File: src/rtl/rssi_frontend_pkg.sv
// Shared constants for the RSSI front end: word format, anchor IDs and FSM encodings.
package rssi_frontend_pkg;

   localparam int RSSI_W    = 20;
   localparam int INT_BITS  = 8;
   localparam int FRAC_BITS = 12;

   localparam logic [1:0] ANCH_A       = 2'd0;
   localparam logic [1:0] ANCH_B       = 2'd1;
   localparam logic [1:0] ANCH_C       = 2'd2;
   localparam logic [1:0] ANCH_ILLEGAL = 2'd3;

   localparam logic [0:0] COLLECT = 1'b0;
   localparam logic [0:0] DIVIDE  = 1'b1;

endpackage

File: src/rtl/rssi_acc.sv
// One anchor's sample accumulator: sums 2^LOG2_N signed samples and exposes
// the floor average (arithmetic shift) of the window.
module rssi_acc
   import rssi_frontend_pkg::*;
#(
   parameter int W      = RSSI_W,
   parameter int LOG2_N = 2
) (
   input  logic                clk,
   input  logic                rst_n,
   input  logic                clear,
   input  logic                add_en,
   input  logic signed [W-1:0] sample,
   output logic                full,
   output logic                full_next,
   output logic signed [W-1:0] avg
);

   localparam int AW = W + LOG2_N;
   localparam int CW = LOG2_N + 1;
   localparam logic [CW-1:0] N_CNT = CW'(1 << LOG2_N);

   logic signed [AW-1:0] acc;
   logic signed [AW-1:0] shifted;
   logic        [CW-1:0] count;
   logic                 do_add;

   assign full      = (count == N_CNT);
   assign do_add    = add_en && !full;
   // Lets the FSM leave COLLECT on the same edge that the last sample lands.
   assign full_next = full || (do_add && (count == N_CNT - 1'b1));

   always_ff @(posedge clk or negedge rst_n) begin
      if (!rst_n) begin
         acc   <= '0;
         count <= '0;
      end else if (clear) begin
         acc   <= '0;
         count <= '0;
      end else if (do_add) begin
         acc   <= acc + {{LOG2_N{sample[W-1]}}, sample};
         count <= count + 1'b1;
      end
   end

   assign shifted = acc >>> LOG2_N;
   assign avg     = shifted[W-1:0];

endmodule

File: src/rtl/rssi_frontend.sv
// Averages per-anchor RSSI windows and hands them to the solver only while it is idle.
module rssi_frontend
   import rssi_frontend_pkg::*;
#(
   parameter int LOG2_N = 2,
   parameter int W      = RSSI_W
) (
   input  logic         clk,
   input  logic         rst_n,
   input  logic         flush,
   input  logic         sample_valid,
   input  logic [1:0]   anchor_id,
   input  logic [W-1:0] rssi_in,
   input  logic         busy,
   output logic [W-1:0] rssiA,
   output logic [W-1:0] rssiB,
   output logic [W-1:0] rssiC,
   output logic         rssi_ready,
   output logic         out_update,
   output logic         sample_drop,
   output logic         id_err,
   output logic         overrun
);

   logic [0:0]   state;
   logic         pend;
   logic [W-1:0] pending [3];
   logic [W-1:0] avg     [3];
   logic [2:0]   full;
   logic [2:0]   full_next;
   logic [2:0]   add_en;
   logic         valid_id;
   logic         anchor_full;
   logic         clear_acc;
   logic         transfer;
   logic         div_write;
   logic         drop;

   assign valid_id  = sample_valid && (anchor_id != ANCH_ILLEGAL);
   assign clear_acc = flush || (state == DIVIDE);
   assign transfer  = !flush && pend && !busy;
   assign div_write = !flush && (state == DIVIDE);

   always_comb begin
      anchor_full = 1'b0;
      case (anchor_id)
         ANCH_A:  anchor_full = full[0];
         ANCH_B:  anchor_full = full[1];
         ANCH_C:  anchor_full = full[2];
         default: anchor_full = 1'b0;
      endcase
   end

   // A flushed sample vanishes silently; otherwise DIVIDE or a full anchor drops it.
   assign drop = !flush && valid_id && ((state == DIVIDE) || anchor_full);

   for (genvar i = 0; i < 3; i++) begin : g_acc
      assign add_en[i] = !flush && (state == COLLECT) && valid_id && (anchor_id == 2'(i));

      rssi_acc #(
         .W      (W),
         .LOG2_N (LOG2_N)
      ) u_acc (
         .clk       (clk),
         .rst_n     (rst_n),
         .clear     (clear_acc),
         .add_en    (add_en[i]),
         .sample    (rssi_in),
         .full      (full[i]),
         .full_next (full_next[i]),
         .avg       (avg[i])
      );
   end

   always_ff @(posedge clk or negedge rst_n) begin
      if (!rst_n) begin
         state <= COLLECT;
      end else if (flush) begin
         state <= COLLECT;
      end else begin
         case (state)
            COLLECT: if (&full_next) state <= DIVIDE;
            default: state <= COLLECT;
         endcase
      end
   end

   // When DIVIDE and transfer coincide, outputs take the old pending set and pend stays up.
   always_ff @(posedge clk or negedge rst_n) begin
      if (!rst_n) begin
         pend       <= 1'b0;
         pending[0] <= '0;
         pending[1] <= '0;
         pending[2] <= '0;
         rssiA      <= '0;
         rssiB      <= '0;
         rssiC      <= '0;
         rssi_ready <= 1'b0;
      end else begin
         if (flush) begin
            pend <= 1'b0;
         end else if (div_write) begin
            pend       <= 1'b1;
            pending[0] <= avg[0];
            pending[1] <= avg[1];
            pending[2] <= avg[2];
         end else if (transfer) begin
            pend <= 1'b0;
         end
         if (transfer) begin
            rssiA      <= pending[0];
            rssiB      <= pending[1];
            rssiC      <= pending[2];
            rssi_ready <= 1'b1;
         end
      end
   end

   always_ff @(posedge clk or negedge rst_n) begin
      if (!rst_n) begin
         out_update  <= 1'b0;
         sample_drop <= 1'b0;
         id_err      <= 1'b0;
         overrun     <= 1'b0;
      end else begin
         out_update  <= transfer;
         sample_drop <= drop;
         id_err      <= sample_valid && (anchor_id == ANCH_ILLEGAL);
         overrun     <= div_write && pend && !transfer;
      end
   end

endmodule

File: config.mk
export PLATFORM = asap7
export DESIGN_NAME = rssi_frontend
export DESIGN_NICKNAME = d
export VERILOG_FILES = /design/src/rtl/rssi_frontend_pkg.sv /design/src/rtl/rssi_acc.sv /design/src/rtl/rssi_frontend.sv
export SDC_FILE = /design/constraint.sdc
export NUM_CORES = 1
export LEC_CHECK = 0
export ABC_AREA = 1
export BUFFER_PORTS_ARGS = -buffer_cell BUFx2_ASAP7_75t_R
export CORE_MARGIN = 1
export CORE_UTILIZATION = 61
export CORNER = TC
export DETAILED_ROUTE_END_ITERATION = 8
export GPL_ROUTABILITY_DRIVEN = 1
export PLACE_DENSITY = 0.87
export SYNTH_ARGS = -nofsm -noshare
export SYNTH_HDL_FRONTEND = slang
export SYNTH_SLANG_ARGS = --single-unit
File: constraint.sdc
# times in ps, capacitances in fF
create_clock -name clk -period 453 [get_ports clk]
set_input_delay 67.95 -clock clk [delete_from_list [all_inputs] [get_ports clk]]
set_output_delay 67.95 -clock clk [all_outputs]
set_load 0.5 [all_outputs]
== Word-level counts from Yosys, hierarchy flattened ==
Cells that the tools add are included.
Word-level totals
  bits in registers: 202
  bits in latches: 0
  bits in writable memories: 0
  bits in read-only memories: 0
  output and inout port bits: 65
  logic and storage cells: 94
  memories kept: 0
Cells by class
  add/subtract/negate cells: 6
  multiply operators: 0
  div/mod/pow operators: 0
  order comparisons: 0
  equality and inequality tests: 10
  shift-type cells: 0
  mux-type cells: 19
  bitwise logic cells: 2
  reductions and logical operators: 38
Operator list (count)
  two-way mux 22 bit: 6
  adder 22 bit: 3
  logical AND 1 bit: 20
  two-way mux 3 bit: 6
  adder 3 x 1 -> 3 bit, second input constant: 3
  equality test 3 x 2 -> 1 bit, second input constant: 3
  equality test 3 bit, second input constant: 3
  logical NOT 1 bit: 6
  two-way mux 1 bit: 6
  nonzero test 2 bit: 3
  logical OR 1 bit: 5
  equality test 2 bit, second input constant: 2
  one-hot mux 1 bit (3 select lines): 1
  AND reduction 3 bit: 1
  nonzero test 3 bit: 1
  equality test 2 x 1 -> 1 bit, second input constant: 1
  logical NOT 2 bit: 1
  != test 2 bit, second input constant: 1
  NOT 1 bit: 2
  AND reduction 2 bit: 1

== Depth between registers and ports, before layout ==
Gate-level depths: netlist of the first run.
  word-level depth: 11
  mapped depth: 13

== Cells and area by module ==
From an unflattened synthesis of the first run, not the netlist that was laid out.
Unflattened totals
  cells, all modules: 1598
  area total of the unflattened synthesis: 206.365 µm²
By module, submodules not included
  rssi_acc: times used 3, cells an instance 370, area each 42.078 µm²
  rssi_frontend: times used 1, cells an instance 488, area each 80.132 µm²

== Worst setup path before layout of the first run ==
Ideal clock, no wire load.
  path type: register to register
  from: register g_acc[1].u_acc.acc[1]
  to: register g_acc[1].u_acc.acc[14]
  library setup time: 22.7 ps
  data arrival time: 281.2 ps
  data required time: 430.3 ps
  slack: 149.0 ps
  cell stages (with the launch flop): 11
  path buffers: 0
  clock period less this slack: 304.0 ps
  cells stage by stage: DFFASRHQNx1 -> INVx1 -> FAx1 -> INVx1 -> OAI21x1 -> AOI21x1 -> AOI21x1 -> OAI21x1 -> AOI21x1 -> AND2x2 -> OAI21x1
Between the ends
  cells in the longest elaborated chain, start to end: 3
Ends and longest elaborated chain
  start, declared: line rssi_acc.sv:23  | logic signed [AW-1:0] acc;
  start signal, assigned: line rssi_acc.sv:41  | acc <= acc + {{LOG2_N{sample[W-1]}}, sample};
  adder 22 bit: line rssi_acc.sv:41
  two-way mux 22 bit: line rssi_acc.sv:40  | end else if (do_add) begin
  two-way mux 22 bit: line rssi_acc.sv:37  | end else if (clear) begin
No other way between the ends. The select of a mux whose other input is x is not followed.
A chain may end at the register's enable or synchronous reset.

== Worst setup path after layout of the first run ==
  from: register state
  to: register g_acc[2].u_acc.acc[9]
Between the ends
  cells in the longest elaborated chain, start to end: 6
  elaborated cells between the ends (all ways): 8
  those cells by class: 1 x mux; 1 x bitwise; 6 x reduce/logical
Ends and longest elaborated chain
  start, declared: line rssi_frontend.sv:25  | logic [0:0] state;
  start signal, assigned: line rssi_frontend.sv:77  | state <= COLLECT;
  start signal, assigned: line rssi_frontend.sv:79  | state <= COLLECT;
  start signal, assigned: line rssi_frontend.sv:82  | COLLECT: if (&full_next) state <= DIVIDE;
  NOT 1 bit
  logical AND 1 bit (3 in a row): line rssi_frontend.sv:58  | assign add_en[i] = !flush && (state == COLLECT) && valid_id && (anchor_id == 2'(i));
  logical AND 1 bit: line rssi_acc.sv:29  | assign do_add = add_en && !full;
  nonzero test 2 bit (no source line)
  end signal, assigned: line rssi_acc.sv:41
  end, declared: line rssi_acc.sv:23
Several ways; a longest one is shown, not always the timed one.

==> results of run 1 <==
-- final timing paths --
| path | from | endpoint | slack (ps) | cells after the start |
|---|---|---|---|---|
| setup / recovery | state | g_acc[2].u_acc.acc[9] | 90 | 7 |
| hold / removal | rst_n | rssiB[3] | 2 | 3 |
| setup reg to reg | state | g_acc[2].u_acc.acc[9] | 90 | 7 |
| hold reg to reg | pending[50] | pending[50] | 57 | 1 |
| max in group asynchronous | rst_n | pending[57] | 378 | 3 |
| min in group clk | busy | overrun | 8 | 3 |
-- state kept, by name, indices dropped and copies added (netlist names) --
name and flops:
g_acc.u_acc.count 9, rssiA 20, out_update 1, state 1, pending 60, sample_drop 1, id_err 1, overrun 1
g_acc.u_acc.acc 66, rssi_ready 1, rssiB 20, pend 1, rssiC 20
-- through the flow --
stage	std cells	worst slack, ps	instance area [um^2]	total power, mW	hold slack, ps
after global routing	1933	82.1	219	1.18	1.96
after floorplan	1696	149	204	0.610	46.8
final	1933	90.2	219	1.14	1.68
after CTS	1933	97.2	219	1.14	2.97
after global placement	1881	93.4	211	0.656	58.3
after detailed placement	1881	86.3	211	0.659	58.7
-- metal layers --
layer  wire length, um  up-vias
M1                   -     5085
M2                1280     7290
M3                1940      769
M4                 408       92
M5                  90        0
M6                   0        0
M7                   0        -
-- placed cells by master (no fill, tap or decap), types with 8 or more instances in the layout --
cell	instances
XOR2x2_ASAP7_75t_R	36
INVx1_ASAP7_75t_R	235
TIEHIx1_ASAP7_75t_R	202
BUFx2_ASAP7_75t_R	99
AND2x2_ASAP7_75t_R	70
DFFASRHQNx1_ASAP7_75t_R	202
BUFx10_ASAP7_75t_R	8
OAI21x1_ASAP7_75t_R	114
AND3x1_ASAP7_75t_R	21
NAND2x1_ASAP7_75t_R	144
OA21x2_ASAP7_75t_R	23
INVx2_ASAP7_75t_R	10
AOI21x1_ASAP7_75t_R	85
XNOR2x2_ASAP7_75t_R	28
OAI22x1_ASAP7_75t_R	22
BUFx8_ASAP7_75t_R	29
BUFx3_ASAP7_75t_R	9
AO22x1_ASAP7_75t_R	12
NOR2x2_ASAP7_75t_R	11
AO21x1_ASAP7_75t_R	159
NOR2x1_ASAP7_75t_R	223
-- power by group --
group,internal (mW),total [mW],switching [mW]
Sequential,0.397,0.416,0.0190
Combinational,0.0907,0.237,0.146
Clock,0.292,0.488,0.196
-- cells by family after synthesis --
| kind of cell | count (synthesis) | share of synthesized area |
|---|---|---|
| simple gates | 495 | 0.230 |
| compound gates | 425 | 0.235 |
| buf+inv | 299 | 0.0827 |
| flops | 202 | 0.392 |
| xor+xnor | 66 | 0.0544 |
| fa+ha+maj | 7 | 0.00583 |
| other cells | 1 | 0.000224 |
-- worst reg2reg max path, delay by kind of cell (launching register included) --
family / cells / stage delay, ps
buffers and inverters: 1 / 49
DFF: 1 / 73
and+or+nand+nor: 5 / 190
AOI/OAI and AO/OA: 1 / 28
-- final cells by class --
type                    count  area, um^2
inverters                 249        11.2
tie cells                 202        8.84
repair buffers            111        8.75
flip-flops and latches    202        76.6
well taps                 130        3.79
clock buffers              41        6.82
clock inverters             5       0.379
multi-input cells         993         102
fillers                  1621        94.1
==> flow_summary.rst, run 1 <==
.. list-table::
   :header-rows: 1

   * - Metric
     - Value
   * - Measured slew at the worst slew-check pin
     - roughly 190 ps
   * - Ordered cell list for the critical path
     - NAND2x2 -> NOR2x1 -> AND3x1 -> NAND2x1 -> AND2x2 -> INVx2 -> OAI22x1
   * - Final hold vios
     - 0
   * - H-tree depth
     - 1
   * - Max-cap check violation count
     - 0
   * - Setup Total Neg Slack
     - 0 ps
   * - Count of unique library cells instantiated by Yosys
     - 37
   * - Final core utilization
     - 0.699
   * - Largest cells by area after synthesis
     - DFFASRHQNx1_ASAP7_75t_R, NOR2x1_ASAP7_75t_R, AO21x1_ASAP7_75t_R
   * - Number of synthesis warnings
     - 1
   * - Wire per inst
     - 1.92 um
   * - Area of the core
     - approximately 310 um^2
   * - Count of instances resized after the clock tree is built
     - 0
   * - Most used DFF post-synth
     - DFFASRHQNx1_ASAP7_75t_R
   * - Crit path max fanout
     - 15
   * - Arrival @ worst endpoint
     - 436 ps
   * - Power density over the cells
     - 5220 nW/um^2
   * - Most instantiated library cell after synthesis
     - INVx1_ASAP7_75t_R
   * - Ratio of cells with drive above 1 in the final layout
     - 0.199
   * - DRC marker count from the first detailed-route iteration
     - between 200 and 300
   * - Clock tree from TritonCTS
     - built
   * - Crit path time final
     - roughly 360 ps
   * - Total of flip-flops plus latches after synthesis
     - approximately 200
   * - Synth top cells by count
     - INVx1_ASAP7_75t_R, NOR2x1_ASAP7_75t_R, DFFASRHQNx1_ASAP7_75t_R, AO21x1_ASAP7_75t_R, NAND2x1_ASAP7_75t_R
   * - Global router's overall resource usage
     - 0.117
   * - Combined area of all synthesized cells
     - roughly 200 um^2
   * - Floorplan die area
     - around 400 um^2
   * - Number of standard-cell rows in the floorplan
     - 65
   * - Final slew viol count
     - 0
   * - Detailed-route via count
     - 13200
   * - Overall overflow remaining after global route
     - 0
   * - TritonRoute pass-1 iters
     - 4
   * - Clock edge transition at the registers on the reported setup and hold paths
     - around 16 ps
   * - Sum of net half-perimeters after detailed placement
     - around 2900 um
   * - HP Class
     - input port to async pin
   * - Largest voltage drop on the vdd net
     - approximately 2.1 mV
   * - Run status
     - finished clean
   * - Total clock buffers created by CTS
     - 25
   * - Worst EP required
     - 526 ps
   * - Most Crowded Layer GR
     - M2
   * - Area share of the largest cell type after synthesis
     - 0.392
   * - Worst setup EP type
     - flip-flop
   * - Leakage power summed over all cells
     - roughly 160 nW
   * - Synth Area per Inst
     - ~0.13 um^2
   * - Fraction of the yosys area taken by sequential cells
     - 0.392
   * - Routing usage on M4
     - 0.0218
   * - Area growth from synthesis to layout
     - 12.1%
   * - Worst relative slew slack
     - 0.420
   * - Final setup violation count
     - 0
   * - Critical Setup Path Class
     - flip-flop to flip-flop
   * - Count of clock tree sinks
     - roughly 200
   * - Delay-heaviest family, CP
     - simple AND/OR/NAND/NOR gates
   * - Cts hold-fix bufs
     - 6
   * - Final #Nets
     - 1814
   * - Number of buffers inserted to repair setup after CTS
     - 0
   * - Diode insertion count for antenna repair
     - 0
   * - Wire length of the first global-routing pass
     - roughly 6000 um
   * - Syn Inst Count
     - between 1000 and 1500
   * - Routing usage on M3
     - 0.256
   * - Share of async-settable or async-resettable flops after synthesis
     - 1.00
   * - Stage delay of the slowest cell on the critical path
     - 73 ps
   * - Worst-case clock buffer depth
     - 3
   * - Achievable clock frequency
     - around 2800 MHz
   * - Initial standard-cell utilization of the core
     - 0.624
   * - Final routed wirelength across all metal layers
     - ~3700 um
   * - Layout Skew
     - about 9.3 ps
   * - Post-route fraction of the period consumed by the critical path
     - 0.801
   * - Via/cell ratio
     - between 6 and 7
   * - Horizontal die dimension
     - 19.9 um
   * - Num ports
     - 92
   * - Maximum number of pins on one net before global-route repair
     - around 110
   * - Cell accounting for the most synthesized area
     - DFFASRHQNx1_ASAP7_75t_R
   * - Skew-Pair Late Insertion Delay
     - 100 ps
   * - Nature of the critical path startpoint
     - flip-flop
   * - Number of remaining DRC errors
     - 0
   * - Vertical die dimension
     - 19.9 um
   * - Remaining antenna violation count after routing
     - 0
   * - Number of buffer and inverter stages on the critical path
     - 1
   * - Number of global-route vias before repair
     - 12400
   * - Global placer's final weighted congestion
     - 0.594
   * - Setup repair after global routing missed its margin
     - no
   * - GR M2 Demand/Resource
     - 0.273
   * - I/O Buffers
     - 91
   * - Cell with the biggest individual delay on the critical path
     - DFFASRHQNx1_ASAP7_75t_R
   * - Master cell of the clock root buffer
     - BUFx4_ASAP7_75t_R
No activity file was read; power rests on OpenSTA's default activity.
==> run 2, diff against run 1 <==
ABC_AREA = 0   (was 1)
CORE_UTILIZATION = 56   (was 61)
PLACE_DENSITY = 0.84   (was 0.87)
clock period = 290 ps   (was 453 ps; I/O delays follow)
==> flow_summary.rst, run 2 <==
.. list-table::
   :header-rows: 1

   * - Metric
     - Value
   * - Run status
     - complete, but fails checks (was finished clean)
   * - Violations in the final reports
     - hold timing, setup timing
   * - Most common library cell in the layout ignoring fill and taps
     - BUFx3_ASAP7_75t_R (was INVx1_ASAP7_75t_R)
   * - Clock edge transition at the registers on the reported setup and hold paths
     - 15 ps (was 16 ps)
   * - Wire per inst
     - 2.10 um (was 1.92 um)
   * - Wire length of the first global-routing pass
     - 7390 um (was 6040 um)
   * - Number of remaining DRC errors
     - 0 (unchanged)
   * - Switching share of power
     - 0.333 (was 0.316)
   * - Count of unique library cells instantiated by Yosys
     - 47 (was 37)
   * - Flop2flop setup slack
     - -103 ps (was 90 ps)
   * - Detailed-route via count
     - 16300 (was 13200)
   * - Global placer's final weighted congestion
     - 0.601 (was 0.594)
   * - Area share of the largest cell type after synthesis
     - 0.380 (was 0.392)
   * - Clock share of power
     - 0.293 (was 0.428)
   * - Number of global-route vias before repair
     - 14900 (was 12400)
   * - Number of standard-cell rows in the floorplan
     - 69 (was 65)
   * - Num ports
     - 92 (unchanged)
   * - Xor and xnor fraction of the mapped netlist area
     - 0.0832 (was 0.0544)
   * - Syn Inst Count
     - 1483 (was 1495)
   * - Setup repair after global routing missed its margin
     - yes (was no)
   * - Initial standard-cell utilization of the core
     - 0.573 (was 0.624)
   * - Length of routed M3 wiring
     - 2470 um (was 1940 um)
   * - Combined area of all synthesized cells
     - 202 um^2 (was 195 um^2)
   * - Horizontal die dimension
     - 21.0 um (was 19.9 um)
   * - Setup Total Neg Slack
     - -2856 ps (was 0 ps)
   * - Layout Skew
     - 7.04 ps (was 9.34 ps)
   * - Worst setup EP type
     - flip-flop (unchanged)
   * - Synth top cells by count
     - DFFASRHQNx1_ASAP7_75t_R, NAND2x1_ASAP7_75t_R, INVx1_ASAP7_75t_R, OA21x2_ASAP7_75t_R, AND2x2_ASAP7_75t_R (was INVx1_ASAP7_75t_R, NOR2x1_ASAP7_75t_R, DFFASRHQNx1_ASAP7_75t_R, AO21x1_ASAP7_75t_R, NAND2x1_ASAP7_75t_R)
   * - Critical Setup Path Class
     - flip-flop to flip-flop (unchanged)
   * - Clock tree from TritonCTS
     - built (unchanged)
   * - Global router's overall resource usage
     - 0.129 (was 0.117)
   * - Worst setup margin
     - -103 ps (was 90.2 ps)
   * - Diode insertion count for antenna repair
     - 0 (unchanged)
   * - TritonRoute pass-1 iters
     - 4 (unchanged)
   * - Number of synthesis warnings
     - 1 (unchanged)
   * - Top register by number of flip-flops
     - g_acc.u_acc.acc (unchanged)
   * - Total clock buffers created by CTS
     - 25 (unchanged)
   * - H-tree depth
     - 1 (unchanged)
   * - Power density over the cells
     - 9760 nW/um^2 (was 5220 nW/um^2)
   * - Simple-gate share of the synthesized area
     - 0.210 (was 0.230)
   * - Cell accounting for the most synthesized area
     - DFFASRHQNx1_ASAP7_75t_R (unchanged)
   * - CP Launch Point
     - g_acc[1].u_acc.acc[0] (was state)
   * - Crit path max fanout
     - 3 (was 15)
   * - Max FFs per register
     - 66 (unchanged)
   * - Fraction of the yosys area taken by sequential cells
     - 0.380 (was 0.392)
   * - Worst-case clock buffer depth
     - 3 (unchanged)
   * - Count of clock tree sinks
     - 202 (unchanged)
   * - Commonest non-fill, non-tap cells in the layout
     - BUFx3_ASAP7_75t_R, DFFASRHQNx1_ASAP7_75t_R, TIEHIx1_ASAP7_75t_R (was INVx1_ASAP7_75t_R, NOR2x1_ASAP7_75t_R, DFFASRHQNx1_ASAP7_75t_R, TIEHIx1_ASAP7_75t_R, AO21x1_ASAP7_75t_R)
   * - Launch instance of the worst register-to-register path
     - g_acc[1].u_acc.acc[0] (was state)
   * - Most instantiated library cell after synthesis
     - DFFASRHQNx1_ASAP7_75t_R (was INVx1_ASAP7_75t_R)
   * - Final hold vios
     - 2 (was 0)
   * - Reported net switching power
     - 0.843 mW (was 0.361 mW)
   * - Max-cap check violation count
     - 0 (unchanged)
   * - Synth Area per Inst
     - 0.136 um^2 (was 0.130 um^2)
   * - Skew-Pair Late Insertion Delay
     - 98 ps (was 100 ps)
   * - Worst hold slack across all endpoints
     - -11.1 ps (was 1.68 ps)
   * - Adder-cell share of the synthesized area
     - 0.0180 (was 0.00583)
   * - Ordered cell list for the critical path
     - INVx1 -> AND2x2 -> FAx1 -> INVx1 -> MAJx2 -> MAJx2 -> AO21x1 -> AO221x1 -> AO21x2 -> AO21x1 -> XNOR2x1 -> AO211x2 (was NAND2x2 -> NOR2x1 -> AND3x1 -> NAND2x1 -> AND2x2 -> INVx2 -> OAI22x1)
   * - Worst relative slew slack
     - 0.587 (was 0.420)
   * - Share of async-settable or async-resettable flops after synthesis
     - 1.00 (unchanged)
   * - Stage delay of the slowest cell on the critical path
     - 59 ps (was 73 ps)
   * - Combinational group share of total power
     - 0.422 (was 0.208)
   * - Final routed wirelength across all metal layers
     - 4750 um (was 3720 um)
   * - Final slew viol count
     - 0 (unchanged)
   * - Total power consumption of the routed design
     - 2.53 mW (was 1.14 mW)
   * - Master cell of the clock root buffer
     - BUFx4_ASAP7_75t_R (unchanged)
   * - HP Class
     - input port to flip-flop (was input port to async pin)
   * - Post-layout instance count excluding filler cells
     - 2262 (was 1933)
   * - Area of the core
     - 352 um^2 (was 313 um^2)
   * - Pre-CTS setup slack
     - -105 ps (was 86.3 ps)
   * - Measured slew at the worst slew-check pin
     - 132 ps (was 186 ps)
   * - Cell with the biggest individual delay on the critical path
     - DFFASRHQNx1_ASAP7_75t_R (unchanged)
   * - Largest voltage drop on the vdd net
     - 3.60 mV (was 2.10 mV)
   * - Crit path time final
     - 393 ps (was 363 ps)
   * - Vertical die dimension
     - 21.0 um (was 19.9 um)
   * - Achievable clock frequency
     - 2540 MHz (was 2760 MHz)
   * - Biggest regs
     - g_acc.u_acc.acc: 66 flops, pending: 60 flops (unchanged)
   * - Synthesized-area fraction occupied by ao, oa, aoi and oai cells
     - 0.240 (was 0.235)
   * - Floorplan die area
     - 440 um^2 (was 395 um^2)
   * - Sum of net half-perimeters after detailed placement
     - 3630 um (was 2870 um)
   * - Routed length on M4
     - 658 um (was 408 um)
   * - Via/cell ratio
     - 7.21 (was 6.85)
   * - Remaining antenna violation count after routing
     - 0 (unchanged)
   * - Leakage power summed over all cells
     - 230 nW (was 158 nW)
   * - Post-placement cell count
     - 2171 (was 1881)
   * - Critical register-to-register path endpoint
     - g_acc[1].u_acc.acc[20] (was g_acc[2].u_acc.acc[9])
   * - Worst setup endpoint
     - g_acc[1].u_acc.acc[20] (was g_acc[2].u_acc.acc[9])
   * - Area growth from synthesis to layout
     - 28.7% (was 12.1%)
   * - I/O Buffers
     - 91 (unchanged)
   * - Most used DFF post-synth
     - DFFASRHQNx1_ASAP7_75t_R (unchanged)
   * - Final #Nets
     - 2140 (was 1814)
   * - DRC marker count from the first detailed-route iteration
     - 409 (was 288)
   * - Largest cells by area after synthesis
     - DFFASRHQNx1_ASAP7_75t_R, NAND2x1_ASAP7_75t_R, XNOR2x2_ASAP7_75t_R (was DFFASRHQNx1_ASAP7_75t_R, NOR2x1_ASAP7_75t_R, AO21x1_ASAP7_75t_R)
   * - Post-route fraction of the period consumed by the critical path
     - 1.36 (was 0.801)
   * - Ratio of cells with drive above 1 in the final layout
     - 0.467 (was 0.199)
   * - Dominant combinational cell family by area after synthesis
     - compound AO/OA/AOI/OAI gates (unchanged)
   * - Wire length on M2
     - 1500 um (was 1280 um)
   * - Part of the total power dissipated in sequential elements
     - 0.285 (was 0.365)
   * - Overall overflow remaining after global route
     - 0 (unchanged)
   * - Arrival @ worst endpoint
     - 470 ps (was 436 ps)
   * - Worst EP required
     - 367 ps (was 526 ps)
   * - Nature of the critical path startpoint
     - flip-flop (unchanged)
   * - Worst reg2reg path depth
     - 12 (was 7)
   * - Maximum number of pins on one net before global-route repair
     - 59 (was 108)
   * - Total of flip-flops plus latches after synthesis
     - 202 (unchanged)
   * - Cell internal power dissipation
     - 1.69 mW (was 0.780 mW)
   * - Final setup violation count
     - 60 (was 0)
run 2: changes by cell type after synthesis, moves of 47 or more:
cell / before / now
AO21x1_ASAP7_75t_R: 159 / 97
AOI21x1_ASAP7_75t_R: 85 / 35
BUFx2_ASAP7_75t_R: 23 / 70
INVx1_ASAP7_75t_R: 236 / 167
NOR2x1_ASAP7_75t_R: 223 / 21
OA21x2_ASAP7_75t_R: 23 / 142
OAI21x1_ASAP7_75t_R: 114 / 52
XNOR2x2_ASAP7_75t_R: 28 / 93
run 2: worst min-delay path by stage:
stage                           from                    end  slack (ps)  depth (start not counted)
after floorplan                rst_n  g_acc[0].u_acc.acc[0]          22                          0
after global placement         rst_n               rssiA[2]          55                          1
after detailed placement       rst_n               rssiA[2]          55                          1
after CTS                 rssi_in[0]  g_acc[0].u_acc.acc[0]         -15                          3
after global routing      rssi_in[0]  g_acc[0].u_acc.acc[0]         -18                          3
final                     rssi_in[0]  g_acc[0].u_acc.acc[0]         -11                          3
run 2: cell families after synthesis:
family          count (synthesis)
compound gates                432
flops                         202
other cells                     1
xor+xnor                      104
simple gates                  465
buf+inv                       253
fa+ha+maj                      26
run 2: area by class of cell:
cell class / count / area, um^2
clock inverters: 1 / 0.102
fillers: 1606 / 92.7
repair buffers: 480 / 42.6
well taps: 138 / 4.02
tie cells: 202 / 8.84
multi-input cells: 1027 / 113
inverters: 172 / 7.80
clock buffers: 40 / 6.68
flip-flops and latches: 202 / 76.6
run 2: repair_timing:
item,in CTS,in global routing
pin swaps,67,52
endpoints found under the setup margin,62,67
setup buffers,24,13
endpoints found under the hold margin,50,3
cloned,2,0
resized for setup,32,10
hold buffers,16,1
run 2: metal layers:
| layer | global-route usage | share of wire | vias to the layer above |
|---|---|---|---|
| M6 | 0 | 0.0013 | 0 |
| M1 | - | - | 6027 |
| M4 | 0.0266 | 0.14 | 135 |
| M2 | 0.293 | 0.32 | 8902 |
| M3 | 0.286 | 0.52 | 1232 |
| M5 | 0.0191 | 0.023 | 2 |
| M7 | 0 | 0 | - |
run 2: through the flow:
stage                     instance area (um^2)   util
after global routing                       259  0.737
after global placement                     247  0.700
after floorplan                            212      -
after CTS                                  258  0.733
after detailed placement                   247  0.700
final                                      259  0.737
run 2: power by group through the flow:
stage / combinational, mW / clock [mW] / sequential (mW)
3_3_place_gp: 1.00 / 0 / 0.735
6_report: 1.07 / 0.742 / 0.722
5_1_grt: 1.11 / 0.774 / 0.726
4_1_cts: 1.05 / 0.746 / 0.722
3_5_place_dp: 1.02 / 0 / 0.737
2_1_floorplan: 0.676 / 0 / 0.741
run 2: worst max-delay path: cells and delay by family, from the launching register on:
kind | cells | cell delay (ps)
compound gates | 5 | 153
xor+xnor | 1 | 15
fa+ha+maj | 3 | 88
buf+inv | 2 | 31
flops | 1 | 59
simple gates | 1 | 25
==> run 3, diff against run 2 <==
CORE_ASPECT_RATIO = 0.75   (was unset)
==> flow_summary.rst, run 3 (synthesis gave the netlist of run 2 again) <==
.. list-table::
   :header-rows: 1

   * - Metric
     - Value
   * - TritonRoute pass-1 iters
     - 4 (unchanged)
   * - Run status
     - complete, but fails checks (unchanged)
   * - Measured slew at the worst slew-check pin
     - 176 ps (was 132 ps)
   * - Wire length of the first global-routing pass
     - 7400 um (was 7390 um)
   * - Setup repair after global routing missed its margin
     - yes (unchanged)
   * - Nature of the critical path startpoint
     - flip-flop (unchanged)
   * - Skew-Pair Late Insertion Delay
     - 81 ps (was 98 ps)
   * - Number of remaining DRC errors
     - 0 (unchanged)
   * - Post-placement cell count
     - 2157 (was 2171)
   * - Total clock buffers created by CTS
     - 13 (was 25)
   * - H-tree depth
     - 1 (unchanged)
   * - Clock tree from TritonCTS
     - built (unchanged)
   * - Global placer's final weighted congestion
     - 0.634 (was 0.601)
   * - Power density over the cells
     - 9380 nW/um^2 (was 9760 nW/um^2)
   * - Clock edge transition at the registers on the reported setup and hold paths
     - 17 ps (was 15 ps)
   * - Critical register-to-register path endpoint
     - g_acc[1].u_acc.acc[14] (was g_acc[1].u_acc.acc[20])
   * - Wire per inst
     - 2.15 um (was 2.10 um)
   * - Floorplan die area
     - 441 um^2 (was 440 um^2)
   * - Number of standard-cell rows in the floorplan
     - 60 (was 69)
   * - Stage delay of the slowest cell on the critical path
     - 61 ps (was 59 ps)
   * - Worst relative slew slack
     - 0.449 (was 0.587)
   * - Detailed-route via count
     - 16300 (about the same)
   * - Worst reg2reg path depth
     - 12 (unchanged)
   * - Initial standard-cell utilization of the core
     - 0.569 (was 0.573)
   * - Worst setup EP type
     - flip-flop (unchanged)
   * - Final setup violation count
     - 62 (was 60)
   * - DRC marker count from the first detailed-route iteration
     - 445 (was 409)
   * - Final routed wirelength across all metal layers
     - 4770 um (was 4750 um)
   * - Worst EP required
     - 362 ps (was 367 ps)
   * - Global router's overall resource usage
     - 0.128 (was 0.129)
   * - Achievable clock frequency
     - 2550 MHz (was 2540 MHz)
   * - Layout filler cell count
     - 1578 (was 1606)
   * - Commonest non-fill, non-tap cells in the layout
     - BUFx3_ASAP7_75t_R, DFFASRHQNx1_ASAP7_75t_R, TIEHIx1_ASAP7_75t_R (unchanged)
   * - Flop2flop setup slack
     - -102 ps (was -103 ps)
   * - Launch instance of the worst register-to-register path
     - g_acc[1].u_acc.acc[0] (unchanged)
   * - Biggest regs
     - g_acc.u_acc.acc: 66 flops, pending: 60 flops (unchanged)
   * - Worst setup margin
     - -102 ps (was -103 ps)
   * - Final #Nets
     - 2128 (was 2140)
   * - Maximum number of pins on one net before global-route repair
     - 61 (was 59)
   * - Worst hold slack across all endpoints
     - 0.777 ps (was -11.1 ps)
   * - Delay-heaviest family, CP
     - compound AO/OA/AOI/OAI gates (unchanged)
   * - Crit path max fanout
     - 5 (was 3)
   * - Max FFs per register
     - 66 (unchanged)
   * - Master cell of the clock root buffer
     - BUFx8_ASAP7_75t_R (was BUFx4_ASAP7_75t_R)
   * - Critical Setup Path Class
     - flip-flop to flip-flop (unchanged)
   * - Post-Place Cell Area
     - 247 um^2 (about the same)
   * - Final hold vios
     - 0 (was 2)
   * - Top register by number of flip-flops
     - g_acc.u_acc.acc (unchanged)
   * - Post-route fraction of the period consumed by the critical path
     - 1.35 (was 1.36)
   * - Ordered cell list for the critical path
     - INVx1 -> AND2x2 -> FAx1 -> INVx1 -> MAJx2 -> MAJx2 -> AO22x2 -> AO32x2 -> AND4x1 -> AO32x1 -> AND2x2 -> AO221x1 (was INVx1 -> AND2x2 -> FAx1 -> INVx1 -> MAJx2 -> MAJx2 -> AO21x1 -> AO221x1 -> AO21x2 -> AO21x1 -> XNOR2x1 -> AO211x2)
   * - Cell with the biggest individual delay on the critical path
     - DFFASRHQNx1_ASAP7_75t_R (unchanged)
   * - Arrival @ worst endpoint
     - 464 ps (was 470 ps)
   * - Vertical die dimension
     - 18.4 um (was 21.0 um)
   * - Overall overflow remaining after global route
     - 0 (unchanged)
   * - Post-layout instance count excluding filler cells
     - 2224 (was 2262)
   * - Ratio of cells with drive above 1 in the final layout
     - 0.462 (was 0.467)
   * - Horizontal die dimension
     - 23.9 um (was 21.0 um)
   * - Count of clock tree sinks
     - 202 (unchanged)
   * - Cell area after layout
     - 258 um^2 (was 259 um^2)
   * - Violations in the final reports
     - setup timing (was hold timing, setup timing)
   * - Remaining antenna violation count after routing
     - 0 (unchanged)
   * - I/O Buffers
     - 91 (unchanged)
   * - Largest voltage drop on the vdd net
     - 6.32 mV (was 3.60 mV)
   * - Layout Skew
     - 8.41 ps (was 7.04 ps)
   * - Diode insertion count for antenna repair
     - 0 (unchanged)
   * - Via/cell ratio
     - 7.34 (was 7.21)
   * - Crit path time final
     - 392 ps (was 393 ps)
   * - Number of global-route vias before repair
     - 14800 (was 14900)
   * - Num ports
     - 92 (unchanged)
   * - Final slew viol count
     - 0 (unchanged)
   * - Worst-case clock buffer depth
     - 3 (unchanged)
   * - Number of buffer and inverter stages on the critical path
     - 2 (unchanged)
   * - Most common library cell in the layout ignoring fill and taps
     - BUFx3_ASAP7_75t_R (unchanged)
   * - Area growth from synthesis to layout
     - 28.0% (was 28.7%)
   * - HP Class
     - input port to async pin (was input port to flip-flop)
   * - Sum of net half-perimeters after detailed placement
     - 3660 um (was 3630 um)
   * - Leakage power summed over all cells
     - 231 nW (was 230 nW)
   * - Area of the core
     - 354 um^2 (was 352 um^2)
   * - Max-cap check violation count
     - 0 (unchanged)
run 3: metal layers:
layer,GRT usage,up-vias,wire [um],part of all wire
M1,-,5995,-,-
M2,0.311,8932,1590,0.33
M3,0.262,1283,2340,0.49
M4,0.0335,120,730,0.15
M5,0.0181,0,112,0.023
M6,0,0,0,0
M7,0,-,0,0
run 3: how the worst max path moves through the flow:
stage | to | startpoint | cells past startpoint
2_1_floorplan | g_acc[1].u_acc.acc[14] | g_acc[1].u_acc.acc[0] | 13
3_3_place_gp | g_acc[1].u_acc.acc[18] | g_acc[1].u_acc.acc[0] | 12
3_5_place_dp | g_acc[1].u_acc.acc[18] | g_acc[1].u_acc.acc[0] | 12
4_1_cts | g_acc[1].u_acc.acc[14] | g_acc[1].u_acc.acc[0] | 12
5_1_grt | g_acc[1].u_acc.acc[20] | g_acc[1].u_acc.acc[0] | 12
6_report | g_acc[1].u_acc.acc[14] | g_acc[1].u_acc.acc[0] | 12
run 3: report_power, final:
| group | switching (mW) | internal [mW] | total, mW |
|---|---|---|---|
| Clock | 0.292 | 0.339 | 0.631 |
| Sequential | 0.0615 | 0.663 | 0.725 |
| Combinational | 0.487 | 0.576 | 1.06 |
| Total | 0.841 | 1.58 | 2.42 |
run 3: tightest hold or removal path, cell delays in order:
cell and delay, ps:
BUFx2_ASAP7_75t_R 14, BUFx5_ASAP7_75t_R 23, BUFx6f_ASAP7_75t_R 30
run 3: timing repair:
| action | CTS | global route |
|---|---|---|
| endpoints found under the setup margin | 64 | 68 |
| resized for setup | 24 | 22 |
| hold buffers | 10 | 0 |
| cloned | 3 | 2 |
| setup buffers | 26 | 10 |
| hold endpoints to repair | 28 | 0 |
| pin swaps | 70 | 43 |
run 3: metrics by stage:
step	power, mW	util	setup WS (ps)	TNS, ps
2_1_floorplan	1.42	-	-88.4	-1682
3_3_place_gp	1.74	0.697	-103	-3330
3_5_place_dp	1.76	0.697	-110	-3627
4_1_cts	2.40	0.723	-99.5	-2772
5_1_grt	2.49	0.728	-111	-3406
6_report	2.42	0.728	-102	-2965
run 3: cell type report:
| type | instances | area (um^2) | share of cell area |
|---|---|---|---|
| clock buffer | 20 | 4.75 | 0.0184 |
| timing repair buffer | 479 | 43.7 | 0.169 |
| clock inverter | 1 | 0.102 | 0.000396 |
| tie | 202 | 8.84 | 0.0342 |
| multi-input combinational | 1028 | 113 | 0.437 |
| inverter | 172 | 7.77 | 0.0301 |
| sequential | 202 | 76.6 | 0.297 |
| tap | 120 | 3.50 | 0.0136 |
